==> src/rtl/uart_tx_scheduler.sv <==
// Round-robin byte scheduler sharing one 8N1 UART transmitter among N requesters,
// with optional packet lock, launch retry on missing busy, and a post-frame idle gap.
module uart_tx_scheduler #(
  parameter int unsigned N           = 4,
  parameter int unsigned IDW         = 2,
  parameter int unsigned ACK_TIMEOUT = 8,
  parameter int unsigned GAP_CYCLES  = 2
) (
  input  logic             clock,
  input  logic             reset,
  input  logic [N-1:0]     req_valid,
  input  logic [8*N-1:0]   req_data,
  input  logic [N-1:0]     req_last,
  output logic [N-1:0]     req_ready,
  output logic [7:0]       utx_data,
  output logic             utx_start,
  input  logic             utx_busy,
  output logic [IDW-1:0]   grant_id,
  output logic             active,
  output logic             lock,
  output logic [7:0]       retry_cnt
);

  localparam int unsigned AckW = $clog2(ACK_TIMEOUT);
  localparam int unsigned GapW = (GAP_CYCLES > 1) ? $clog2(GAP_CYCLES) : 1;

  typedef enum logic [2:0] {
    StIdle,
    StLaunch,
    StWaitAck,
    StWaitDone,
    StGap
  } state_e;

  state_e          state_q;
  logic [7:0]      utx_data_q;
  logic            utx_start_q;
  logic [IDW-1:0]  grant_id_q;
  logic            active_q;
  logic            lock_q;
  logic [7:0]      retry_cnt_q;
  logic [AckW-1:0] ack_cnt_q;
  logic [GapW-1:0] gap_cnt_q;

  logic            win_found;
  logic [IDW-1:0]  win_id;
  logic [7:0]      win_data;

  // Scan from grant_id+N down to grant_id+1 so the nearest successor is written last.
  always_comb begin
    int unsigned idx;
    idx       = 0;
    win_found = 1'b0;
    win_id    = grant_id_q;
    if (lock_q) begin
      win_found = req_valid[grant_id_q];
    end else begin
      for (int unsigned k = N; k >= 1; k--) begin
        idx = (32'(grant_id_q) + k) % N;
        if (req_valid[idx[IDW-1:0]]) begin
          win_found = 1'b1;
          win_id    = idx[IDW-1:0];
        end
      end
    end
  end

  assign win_data = req_data[{win_id, 3'b000} +: 8];

  always_comb begin
    req_ready = '0;
    if (!reset && state_q == StIdle && win_found) begin
      req_ready[win_id] = 1'b1;
    end
  end

  always_ff @(posedge clock) begin
    if (reset) begin
      state_q     <= StIdle;
      utx_data_q  <= 8'h00;
      utx_start_q <= 1'b0;
      grant_id_q  <= IDW'(N - 1);
      active_q    <= 1'b0;
      lock_q      <= 1'b0;
      retry_cnt_q <= 8'h00;
      ack_cnt_q   <= '0;
      gap_cnt_q   <= '0;
    end else begin
      utx_start_q <= 1'b0;
      unique case (state_q)
        StIdle: begin
          if (win_found) begin
            utx_data_q  <= win_data;
            grant_id_q  <= win_id;
            active_q    <= 1'b1;
            lock_q      <= ~req_last[win_id];
            utx_start_q <= 1'b1;
            state_q     <= StLaunch;
          end
        end
        StLaunch: begin
          ack_cnt_q <= '0;
          state_q   <= StWaitAck;
        end
        StWaitAck: begin
          if (utx_busy) begin
            state_q <= StWaitDone;
          end else if (ack_cnt_q == AckW'(ACK_TIMEOUT - 1)) begin
            if (retry_cnt_q != 8'hFF) begin
              retry_cnt_q <= retry_cnt_q + 8'd1;
            end
            utx_start_q <= 1'b1;
            state_q     <= StLaunch;
          end else begin
            ack_cnt_q <= ack_cnt_q + AckW'(1);
          end
        end
        StWaitDone: begin
          if (!utx_busy) begin
            if (GAP_CYCLES == 0) begin
              active_q <= 1'b0;
              state_q  <= StIdle;
            end else begin
              gap_cnt_q <= '0;
              state_q   <= StGap;
            end
          end
        end
        StGap: begin
          if (gap_cnt_q == GapW'(GAP_CYCLES - 1)) begin
            active_q <= 1'b0;
            state_q  <= StIdle;
          end else begin
            gap_cnt_q <= gap_cnt_q + GapW'(1);
          end
        end
        default: state_q <= StIdle;
      endcase
    end
  end

  assign utx_data  = utx_data_q;
  assign utx_start = utx_start_q;
  assign grant_id  = grant_id_q;
  assign active    = active_q;
  assign lock      = lock_q;
  assign retry_cnt = retry_cnt_q;

endmodule
==> config.mk <==
export PLATFORM = ihp-sg13g2
export DESIGN_NAME = uart_tx_scheduler
export DESIGN_NICKNAME = d
export VERILOG_FILES = /design/src/rtl/uart_tx_scheduler.sv
export SDC_FILE = /design/constraint.sdc
export NUM_CORES = 1
export LEC_CHECK = 0
export ABC_AREA = 1
export BUFFER_PORTS_ARGS = -buffer_cell sg13g2_buf_1
export CORE_UTILIZATION = 55
export DETAILED_ROUTE_END_ITERATION = 8
export PLACE_DENSITY = 0.85
export SETUP_SLACK_MARGIN = 0.02
export SLEW_MARGIN = 25
export SYNTH_ARGS = -nofsm -noshare
export SYNTH_HDL_FRONTEND = slang
export SYNTH_SLANG_ARGS = --single-unit
==> constraint.sdc <==
create_clock -name clock -period 3 [get_ports clock]
set_clock_uncertainty 0.1 [all_clocks]
set_input_delay 0.15 -clock clock [delete_from_list [all_inputs] [get_ports clock]]
set_output_delay 0.15 -clock clock [all_outputs]
set_load 0.05 [all_outputs]
-- Word-level counts from Yosys, hierarchy flattened
Cells that the tools add are included.
- input bits: 43
- flip-flop bits (word level): 28
- word-level logic and storage cells: 96
- output and inout port bits: 25
- reductions and logical operators: 14
- add/sub/neg operators: 7
- equal/unequal tests: 12
- multiplexer cells: 44
- bitwise gates (word level): 2
- order comparisons: 7
- shift operators: 1
- operator list (cell ; count):
    $shiftx 32x6->8 ; 1
    $mux 3 ; 7
    $mux 1 ; 19
    $lt 2x3->1 const B ; 6
    $pmux 3 s5 ; 1
    $bmux 1 s2 ; 6
    $mux 2 ; 5
    $ne 2x2->1 const B ; 5
    $add 8x1->8 const B ; 1
    $ne 8x8->1 const B ; 1
    $reduce_and 4->1 ; 2
    $eq 3x2->1 const B ; 2
    $eq 3x3->1 const B ; 2
    $pmux 1 s2 ; 3
    $pmux 3 s2 ; 1
    $reduce_and 3->1 ; 2
    $reduce_bool 2->1 ; 3
    $add 2x1->2 const B ; 2
    $add 2x2->2 const B ; 2
    $mux 4 ; 1
    $reduce_and 2->1 ; 2
    $add 3x1->3 const B ; 1
    $eq 3x1->1 const B ; 1
    $logic_and 1x1->1 ; 3
    7 further kinds ; 8

-- Longest topological paths before layout
Gate-level depths: netlist of run 1.
- word-level depth: 13
- mapped depth: 16
- depth with buffers taken out: 15

-- Worst setup path before layout of run 1
No wires, ideal clock.
- kind: register to output
- start: reg grant_id_q[0] (netlist: grant_id[0])
- end: out req_ready[0]
- data required time: 2.750 ns
- path buffers: 1
- path slack: 1.156 ns
- arrival: 1.594 ns
- cell stages (with the launch flop): 11
- cells stage by stage: dfrbpq_1 -> buf_16 -> nand2_2 -> inv_1 -> nor2_2 -> a21oi_2 -> nand3b_1 -> nand2_2 -> inv_2 -> nand2_2 -> nor3_1
- longest elaborated chain between the ends: 13
- elaborated cells on any way between the ends: 31
- classes of those cells: add/sub: 4; order compare: 2; mux: 23; reduce/logical: 2
- RTL lines (element ; RTL line ; text):
    start, declared ; 38 ; logic [IDW-1:0] grant_id_q;
    start signal, assigned ; 82 ; grant_id_q <= IDW'(N - 1);
    start signal, assigned ; 94 ; grant_id_q <= win_id;
    $add 2x1->2 ; 59 ; idx = (32'(grant_id_q) + k) % N;
    $bmux 1 s2 ; 60 ; if (req_valid[idx[IDW-1:0]]) begin
    $mux 1 (implied by the code) ; 60 ;
    $mux 2 (4 in a row) ; 60 ;
    $mux 2 ; 55 ; if (lock_q) begin
    $lt 2x3->1 (implied by the code) / $ge 2x1->1 (equally long branches) ; 73 ; req_ready[win_id] = 1'b1;
    $logic_and 1x1->1 (implied by the code) ; 73 ;
    $mux 1 (implied by the code) ; 73 ;
    $demux 1 s2 ; 73 ;
    $mux 4 * ; 72 ; if (!reset && state_q == StIdle && win_found) begin
    end, declared ; 14 ; output logic [N-1:0] req_ready,
Every way passes the cells marked *; elsewhere a longest branch is shown, timed or not. The select of a mux whose other input is x is not followed.

-- Worst setup path after layout of run 1
- start: reg grant_id_q[0] (netlist: grant_id[0])
- end: out req_ready[1]
Same word-level chain as after synthesis.

==> results of run 1 <==
## metal layers
layer | GRT usage [%] | wire, µm
Metal2 | 21.4 | 4110
Metal4 | 0 | 158
Metal5 | 0 | 0
Metal3 | 10.9 | 2670
## where the power goes
group          total [mW]  switching, mW  internal, mW
combinational       0.851          0.575         0.276
sequential          0.655         0.0398         0.615
clock               0.138         0.0758        0.0617
total                1.64          0.691         0.953
## logic make-up (layout without fill, tap and decap cells)
family	count (synthesis)	in the layout	share of synthesized area, %
xor gates and xnor gates	5	5	2.15
other	1	28	0.215
DFF	28	28	40.7
AOI/OAI and AO/OA	41	41	11.5
and+or+nand+nor	147	147	37.9
buffers and inverters	30	105	7.53
## registers in the layout, summed over array words and instances, names as in the netlist
| name | cells |
|---|---|
| gap_cnt_q | 1 |
| active | 1 |
| lock | 1 |
| ack_cnt_q | 3 |
| utx_data | 8 |
| grant_id | 2 |
| retry_cnt | 8 |
| state_q | 3 |
| utx_start | 1 |
## metrics by stage
step	total power, mW	std cells
2_1_floorplan	1.37	279
3_3_place_gp	1.49	349
3_5_place_dp	1.50	349
4_1_cts	1.65	354
5_1_grt	1.76	354
6_report	1.64	354
## worst register-to-register path, delay by kind of cell, from the launching register on
kind	cells	stage delay, ns
and+or+nand+nor	13	0.91
DFF	1	0.26
buffers and inverters	3	0.47
## final timing paths
kind | endpoint | slack, ns | cells past startpoint
min | state_q[0] | 0.09 | 3
min reg2reg | ack_cnt_q[1] | 0.19 | 2
max | req_ready[1] | 0.97 | 13
max reg2reg | utx_data[6] | 1.15 | 16
## cells in the mapped netlist, types with 4 or more instances
master and count:
nand2b_1 4, nor2_1 23, nand2_2 14, nor2b_1 14, nand2_1 42, o21ai_1 14, a21oi_1 24, inv_1 20
dfrbpq_1 28, nand3_1 23, nor2_2 8, nor3_1 13
## area by class of cell
type,count,area share (%)
Multi-Input combinational cell,193,42.6
Sequential cell,28,33.6
Timing Repair Buffer,77,13.7
Tie cell,28,4.98
Inverter,23,3.29
Clock buffer,5,1.78
==> impl_metrics.json, run 1 <==
{
  "outcome": "finished, final reports clean",
  "critPathMaxStageDelay_ns": 0.26,
  "cts_buffers": 5,
  "tap_cells": 0,
  "multi_input_area_um2": 1740,
  "slew_headroom_pct": 90.6,
  "holdWs_ns": 0.0922,
  "drive_gt1_share_pct": 9.60,
  "cp_max_fo": 7,
  "fmax_mhz": 492,
  "antenna_found_initial": 0,
  "fin_area_um2": 4080,
  "cts.sink_count": 28,
  "crit_slowest_cell": "dfrbpq_1",
  "htreeDepth": 2,
  "num_vias": 1826,
  "dieWidth_um": 113,
  "drv_fanout": 0,
  "crit_chain": "buf_1 -> inv_2 -> nand2_1 -> nand2_2 -> nor2_2 -> nor2_2 -> nand2_2 -> nand2_2 -> nand2_1 -> nand2_2 -> buf_1 -> nor3_1 -> buf_1",
  "fin_nets": 399,
  "finalSetupTns_ns": 0,
  "ys.flop_type": "dfrbpq_1",
  "clock_latency_ns": 0.20,
  "cp.required_ns": 2.75,
  "wl_per_cell_um": 19.6,
  "grt_pass1_wl_um": 11100,
  "ant_nets": 0,
  "ir_worst_vdd_uv": 3460,
  "initial_core_util_pct": 57.4,
  "rsz0062_at_grt": "false",
  "std_cell_rows": 20,
  "worstSetupEndpointType": "output pin",
  "areaGrowthSynthToFinish_pct": 21.0,
  "drt-total-wl_um": 6940,
  "core_area_um2": 5880,
  "leakage_nw": 130,
  "cpMostUsedCell": "nand2_2",
  "syn_inst": 252,
  "hp-start": "utx_busy",
  "drv_slew": 0,
  "grt-ovfl-total": 0,
  "synthDominantCellAreaShare_pct": 40.7,
  "dieArea_um2": 12800,
  "worst_pin_slew_ns": 0.236,
  "fill_cells": 307,
  "cts-resized-gates": 0,
  "dp_slack_ns": 1.20,
  "antennaDiodeCount": 0,
  "crit_family": "buffers and inverters",
  "fin_ws_ns": 0.969,
  "cp-start-kind": "flip-flop",
  "finalHoldViolCount": 0,
  "hold_buffers": 0,
  "worst-path-buf-inv": 4,
  "ys_ff_latch": 28,
  "yosys-top-cells-area": "dfrbpq_1 41%, nand2_1 9.0%, a21oi_1 6.5%",
  "first_iter_violations": 129,
  "post-route-period-util_pct": 67.7,
  "synth.distinct_cells": 28,
  "drv_cap": 0,
  "portBuffers": 67,
  "clockBufferDepth": 2,
  "cts-root-buf": "buf_4",
  "cts_tree": "done",
  "first_pass_iters": 4,
  "setup_viol": 0,
  "arrival_ns": 1.78,
  "startpoint": "grant_id[0]",
  "grtUsageTotal_pct": 7.74,
  "postCtsSetupBuffers": 0,
  "mostFrequentLayoutCell": "buf_1",
  "register_area_um2": 1370,
  "critical_path_class": "reg -> out",
  "dpl_cell_area_um2": 4010,
  "routabilityCongestion": 0.535,
  "finalCriticalPeriod_ns": 2.03,
  "vias_per_cell": 5.16,
  "io_pins": 68,
  "clkTransAtPathRegs_ns": 0.05,
  "power_density_nw_per_um2": 403,
  "r2r-start": "grant_id[0]",
  "grt_pass1_vias": 1807,
  "seq_area_frac_synth_pct": 40.7,
  "min_path_type": "in -> reg",
  "synth_top_cell_by_area": "dfrbpq_1",
  "syn_avg_cell_area_um2": 13.4,
  "drc": 0,
  "hpwl_um": 5850,
  "most-common-layout-cells": "77 x buf_1, 42 x nand2_1, 28 x dfrbpq_1, 28 x tiehi, 24 x a21oi_1",
  "final_util_pct": 69.4,
  "grt_max_degree": 9,
  "syn-cell-area_um2": 3370,
  "die_y_um": 113,
  "yosys_warnings": 1
}
No activity file was read; power rests on OpenSTA's default activity.
==> run 2: changes to the inputs <==
CORE_UTILIZATION = 47   (was 55)
PLACE_DENSITY = 0.78   (was 0.85)
clock period = 1.76 ns   (was 3 ns; I/O delays follow)
==> run 2 against run 1 <==
  * Register-to-register slack worse by 0.91 ns
  * Count of clock-buffer cells in the layout stayed put
  * Utilization is 8.6 points lower
  * Largest cell class unchanged
  * Worst setup slack worse by 0.82 ns
  * Worst hold slack worse by 0.047 ns
  * Final cell count is 1.7% higher
  * Non-clock buffer count is 6 higher
  * Total power is 81% higher
  * Highest routed layer unchanged
  * Global-route usage is 0.69 points lower
  * Wire length is 5.6% higher
==> impl_metrics.json, run 2 (same netlist as run 1, synthesis figures left out) <==
{
  "num_vias": 1887,
  "slew_headroom_pct": 90.8,
  "clkTransAtPathRegs_ns": 0.05,
  "drv_fanout": 0,
  "hold_buffers": 0,
  "worstSetupEndpointType": "output pin",
  "die_y_um": 120,
  "cpMostUsedCell": "nand2_2",
  "first_pass_iters": 4,
  "cts_tree": "done",
  "crit_family": "simple AND/OR/NAND/NOR gates",
  "rsz0062_at_grt": "true",
  "ir_worst_vdd_uv": 6670,
  "outcome": "finished, final reports clean",
  "drv_slew": 0,
  "areaGrowthSynthToFinish_pct": 25.9,
  "std_cell_rows": 22,
  "leakage_nw": 187,
  "grt_pass1_wl_um": 11600,
  "dpl_cell_area_um2": 4080,
  "portBuffers": 67,
  "cp.required_ns": 1.57,
  "hp-start": "reset",
  "antenna_found_initial": 0,
  "htreeDepth": 2,
  "finalHoldViolCount": 0,
  "grt_max_degree": 9,
  "fill_cells": 418,
  "grt_pass1_vias": 1950,
  "core_area_um2": 6990,
  "dieWidth_um": 120,
  "routabilityCongestion": 0.516,
  "startpoint": "grant_id[0]",
  "wl_per_cell_um": 20.4,
  "finalCriticalPeriod_ns": 1.62,
  "first_iter_violations": 98,
  "fin_cells": 360,
  "cp_max_fo": 8,
  "holdWs_ns": 0.0447,
  "cts_buffers": 5,
  "ant_nets": 0,
  "min_path_type": "in -> reg",
  "hpwl_um": 6110,
  "final_util_pct": 60.8,
  "power_density_nw_per_um2": 702,
  "drt-total-wl_um": 7330,
  "io_pins": 68,
  "cts-root-buf": "buf_4",
  "crit_chain": "buf_2 -> xnor2_1 -> nor2_2 -> nor2_2 -> nand2_2 -> nand2_2 -> nand2_1 -> nand2_2 -> buf_4 -> nor3_2 -> buf_8",
  "antennaDiodeCount": 0,
  "fin_area_um2": 4250,
  "clockBufferDepth": 2,
  "clock_latency_ns": 0.19,
  "cts.sink_count": 28,
  "r2r-start": "grant_id[0]",
  "most-common-layout-cells": "75 x buf_1, 42 x nand2_1, 28 x tiehi, 27 x dfrbpq_1, 24 x a21oi_1",
  "dieArea_um2": 14300,
  "cp-start-kind": "flip-flop",
  "drc": 0,
  "worst-path-buf-inv": 3,
  "vias_per_cell": 5.24,
  "grtUsageTotal_pct": 7.05,
  "fmax_mhz": 619,
  "drv_cap": 0,
  "tap_cells": 0,
  "mostFrequentLayoutCell": "buf_1",
  "arrival_ns": 1.43,
  "critical_path_class": "reg -> out",
  "crit_slowest_cell": "dfrbpq_2",
  "initial_core_util_pct": 48.3,
  "register_area_um2": 1370,
  "post-route-period-util_pct": 91.8,
  "worst_pin_slew_ns": 0.231,
  "fin_nets": 405,
  "multi_input_area_um2": 1770,
  "dp_cells": 349,
  "setup_viol": 0,
  "critPathMaxStageDelay_ns": 0.21,
  "drive_gt1_share_pct": 13.1,
  "grt-ovfl-total": 0
}
## run 2: cell types whose count changed in the layout (fill, tap and decap cells not counted), sizes merged
cell and delta:
buf +6
## run 2: area by class of cell
cell class,instances,area share (%)
tie cells,28,4.78
repair buffers,83,16.4
multi-input cells,193,41.6
clock buffers,5,1.71
inverters,23,3.16
flip-flops and latches,28,32.3
## run 2: routing by layer
| metal | up-vias | part of all wire (%) | wire length [µm] | global-route usage [%] |
|---|---|---|---|---|
| Metal1 | 1032 | - | - | - |
| Metal2 | 802 | 60 | 4380 | 19.8 |
| Metal3 | 53 | 36 | 2660 | 9.55 |
| Metal4 | 0 | 4.0 | 295 | 0.200 |
| Metal5 | - | 0 | 0 | 0 |
## run 2: metrics by stage
step / setup slack [ns] / TNS [ns] / power (mW)
6_report: 0.144 / 0 / 2.98
5_1_grt: -0.00362 / -0.00362 / 3.19
4_1_cts: 0.0193 / 0 / 2.90
3_5_place_dp: 0.0906 / 0 / 2.65
3_3_place_gp: 0.160 / 0 / 2.62
2_1_floorplan: -0.0220 / -0.0881 / 2.34
## run 2: tightest hold or removal path, delay by kind of cell
kind	cells	cell delay [ns]
compound gates	2	0.08
buf+inv	2	0.14
## run 2: timing repair
| action | CTS | global route |
|---|---|---|
| pin swaps | 0 | 0 |
| setup endpoints to repair | 4 | 4 |
| setup buffers | 0 | 6 |
| resized for setup | 2 | 6 |
## run 2: worst paths after layout
| kind | to | slack [ns] | cells past startpoint |
|---|---|---|---|
| hold reg to reg | ack_cnt_q[1] | 0.20 | 2 |
| setup reg to reg | utx_data[1] | 0.24 | 12 |
| hold / removal | ack_cnt_q[0] | 0.04 | 4 |
| setup / recovery | req_ready[1] | 0.14 | 11 |
## run 2: report_power, final
part / internal [mW] / switching (mW) / total (mW)
registers: 1.05 / 0.0676 / 1.12
clock network: 0.105 / 0.131 / 0.236
logic: 0.575 / 1.05 / 1.63
total: 1.73 / 1.25 / 2.98
==> run 3: changes to the inputs <==
CAP_MARGIN = 25   (was default)
CORE_MARGIN = 35   (was default)
CORE_UTILIZATION = 40   (was 47)
PLACE_DENSITY = 0.67   (was 0.78)
==> run 3 against run 2 <==
  * Total power is 0.31% lower
  * Clock power hardly changed
  * Final cell count is 0.28% lower
  * Via count is 2.3% lower
  * Sequential power hardly changed
  * First-iteration DRC count is 5.1% lower
  * Die area is 83% higher
  * Register-to-register slack worse by 0.03 ns
  * Sequential cell count stayed put
  * Largest power group unchanged
==> impl_metrics.json, run 3 (same netlist as run 1, synthesis figures left out) <==
{
  "rsz0062_at_grt": "false",
  "core_area_um2": 7970,
  "fill_cells": 498,
  "finalHoldViolCount": 0,
  "drt-total-wl_um": 8240,
  "areaGrowthSynthToFinish_pct": 25.7,
  "cts-root-buf": "buf_4",
  "num_vias": 1843,
  "cts_buffers": 5,
  "worst_pin_slew_ns": 0.263,
  "grt_pass1_wl_um": 12000,
  "drc": 0,
  "mostFrequentLayoutCell": "buf_1",
  "antenna_found_initial": 0,
  "htreeDepth": 2,
  "arrival_ns": 1.41,
  "dieArea_um2": 26200,
  "use_metal4_pct": 0,
  "drive_gt1_share_pct": 13.4,
  "std_cell_rows": 23,
  "ir_worst_vdd_uv": 3870,
  "vias_per_cell": 5.13,
  "wl_per_cell_um": 23.0,
  "hpwl_um": 7170,
  "dieWidth_um": 162,
  "r2r_setup_slack_ns": 0.21,
  "outcome": "finished, final reports clean",
  "final_util_pct": 53.2,
  "portBuffers": 67,
  "io_pins": 68,
  "fmax_mhz": 627,
  "routabilityCongestion": 0.504,
  "cts_tree": "done",
  "dp_slack_ns": 0.161,
  "fin_total_pwr_mw": 2.97,
  "grt_util_metal2_pct": 11.6,
  "fin_ws_ns": 0.164,
  "power_density_nw_per_um2": 700,
  "drv_cap": 0,
  "grt_pass1_vias": 1759,
  "first_pass_iters": 4,
  "grt_max_degree": 9,
  "finalCriticalPeriod_ns": 1.60,
  "most-common-layout-cells": "74 x buf_1, 42 x nand2_1, 28 x tiehi, 26 x dfrbpq_1, 24 x a21oi_1",
  "setup_viol": 0,
  "tap_cells": 0,
  "ant_nets": 0,
  "cp.required_ns": 1.57,
  "cts.sink_count": 28,
  "min_path_type": "in -> reg",
  "initial_core_util_pct": 42.3,
  "drv_fanout": 0,
  "worstSetupEndpointType": "output pin",
  "clkTransAtPathRegs_ns": 0.05,
  "clockBufferDepth": 2,
  "antennaDiodeCount": 0,
  "cp_max_fo": 7,
  "grt.metal3_usage_pct": 5.52,
  "grtUsageTotal_pct": 4.11,
  "clock_latency_ns": 0.20,
  "fin_nets": 404,
  "drv_slew": 0,
  "grt_busiest_layer": "Metal2",
  "holdWs_ns": 0.0277,
  "grt-ovfl-total": 0,
  "cp-start-kind": "flip-flop",
  "die_y_um": 162,
  "first_iter_violations": 93,
  "slew_headroom_pct": 89.5,
  "critical_path_class": "reg -> out",
  "post-route-period-util_pct": 90.7,
  "leakage_nw": 246
}
## run 3: metal layers
layer	share of wire [%]	vias to the layer above	wire (µm)
Metal1	-	1029	-
Metal2	62	789	5110
Metal3	36	25	2990
Metal4	1.8	0	146
Metal5	0	-	0
## run 3: worst paths after layout
path,end,cells after the start,from
worst max-delay path,req_ready[2],10,grant_id[0]
worst min-delay path,retry_cnt[2],2,reset
worst max register to register,utx_data[1],13,grant_id[0]
worst min register to register,ack_cnt_q[1],2,ack_cnt_q[1]
## run 3: final cells by class
type | instances | area, µm² | share of cell area [%]
clock buffer | 5 | 72.6 | 1.71
inverter | 23 | 138 | 3.25
timing repair buffer | 82 | 682 | 16.1
sequential | 28 | 1380 | 32.4
multi-input combinational | 193 | 1770 | 41.7
tie | 28 | 203 | 4.79
## run 3: what timing repair did
action | CTS | global route
endpoints found under the hold margin | 0 | 0
hold buffers | 0 | 0
setup endpoints to repair | 3 | 4
cloned | 0 | 0
setup buffers | 0 | 5
resized for setup | 1 | 8
pin swaps | 0 | 1
## run 3: worst max-delay path, cell delays in order, from the launching register on
cell and delay, ns:
dfrbpq_2 0.23, buf_8 0.10, nor2_2 0.07, nor2_2 0.06, a21oi_2 0.11, nand3b_1 0.12
nand2_2 0.08, inv_4 0.06, nand2_2 0.11, nor3_2 0.15, buf_8 0.12
## run 3: power breakdown
group / total (mW) / switching, mW / internal, mW
clock: 0.238 / 0.133 / 0.105
sequential: 1.12 / 0.0661 / 1.05
combinational: 1.61 / 1.04 / 0.570
total: 2.97 / 1.24 / 1.73
## run 3: through the flow
step | instances | cell area [µm²] | TNS (ns)
2_1_floorplan | 279 | 3570 | -0.0881
3_3_place_gp | 349 | 4090 | 0
3_5_place_dp | 349 | 4090 | 0
4_1_cts | 354 | 4160 | 0
5_1_grt | 359 | 4240 | 0
6_report | 359 | 4240 | 0
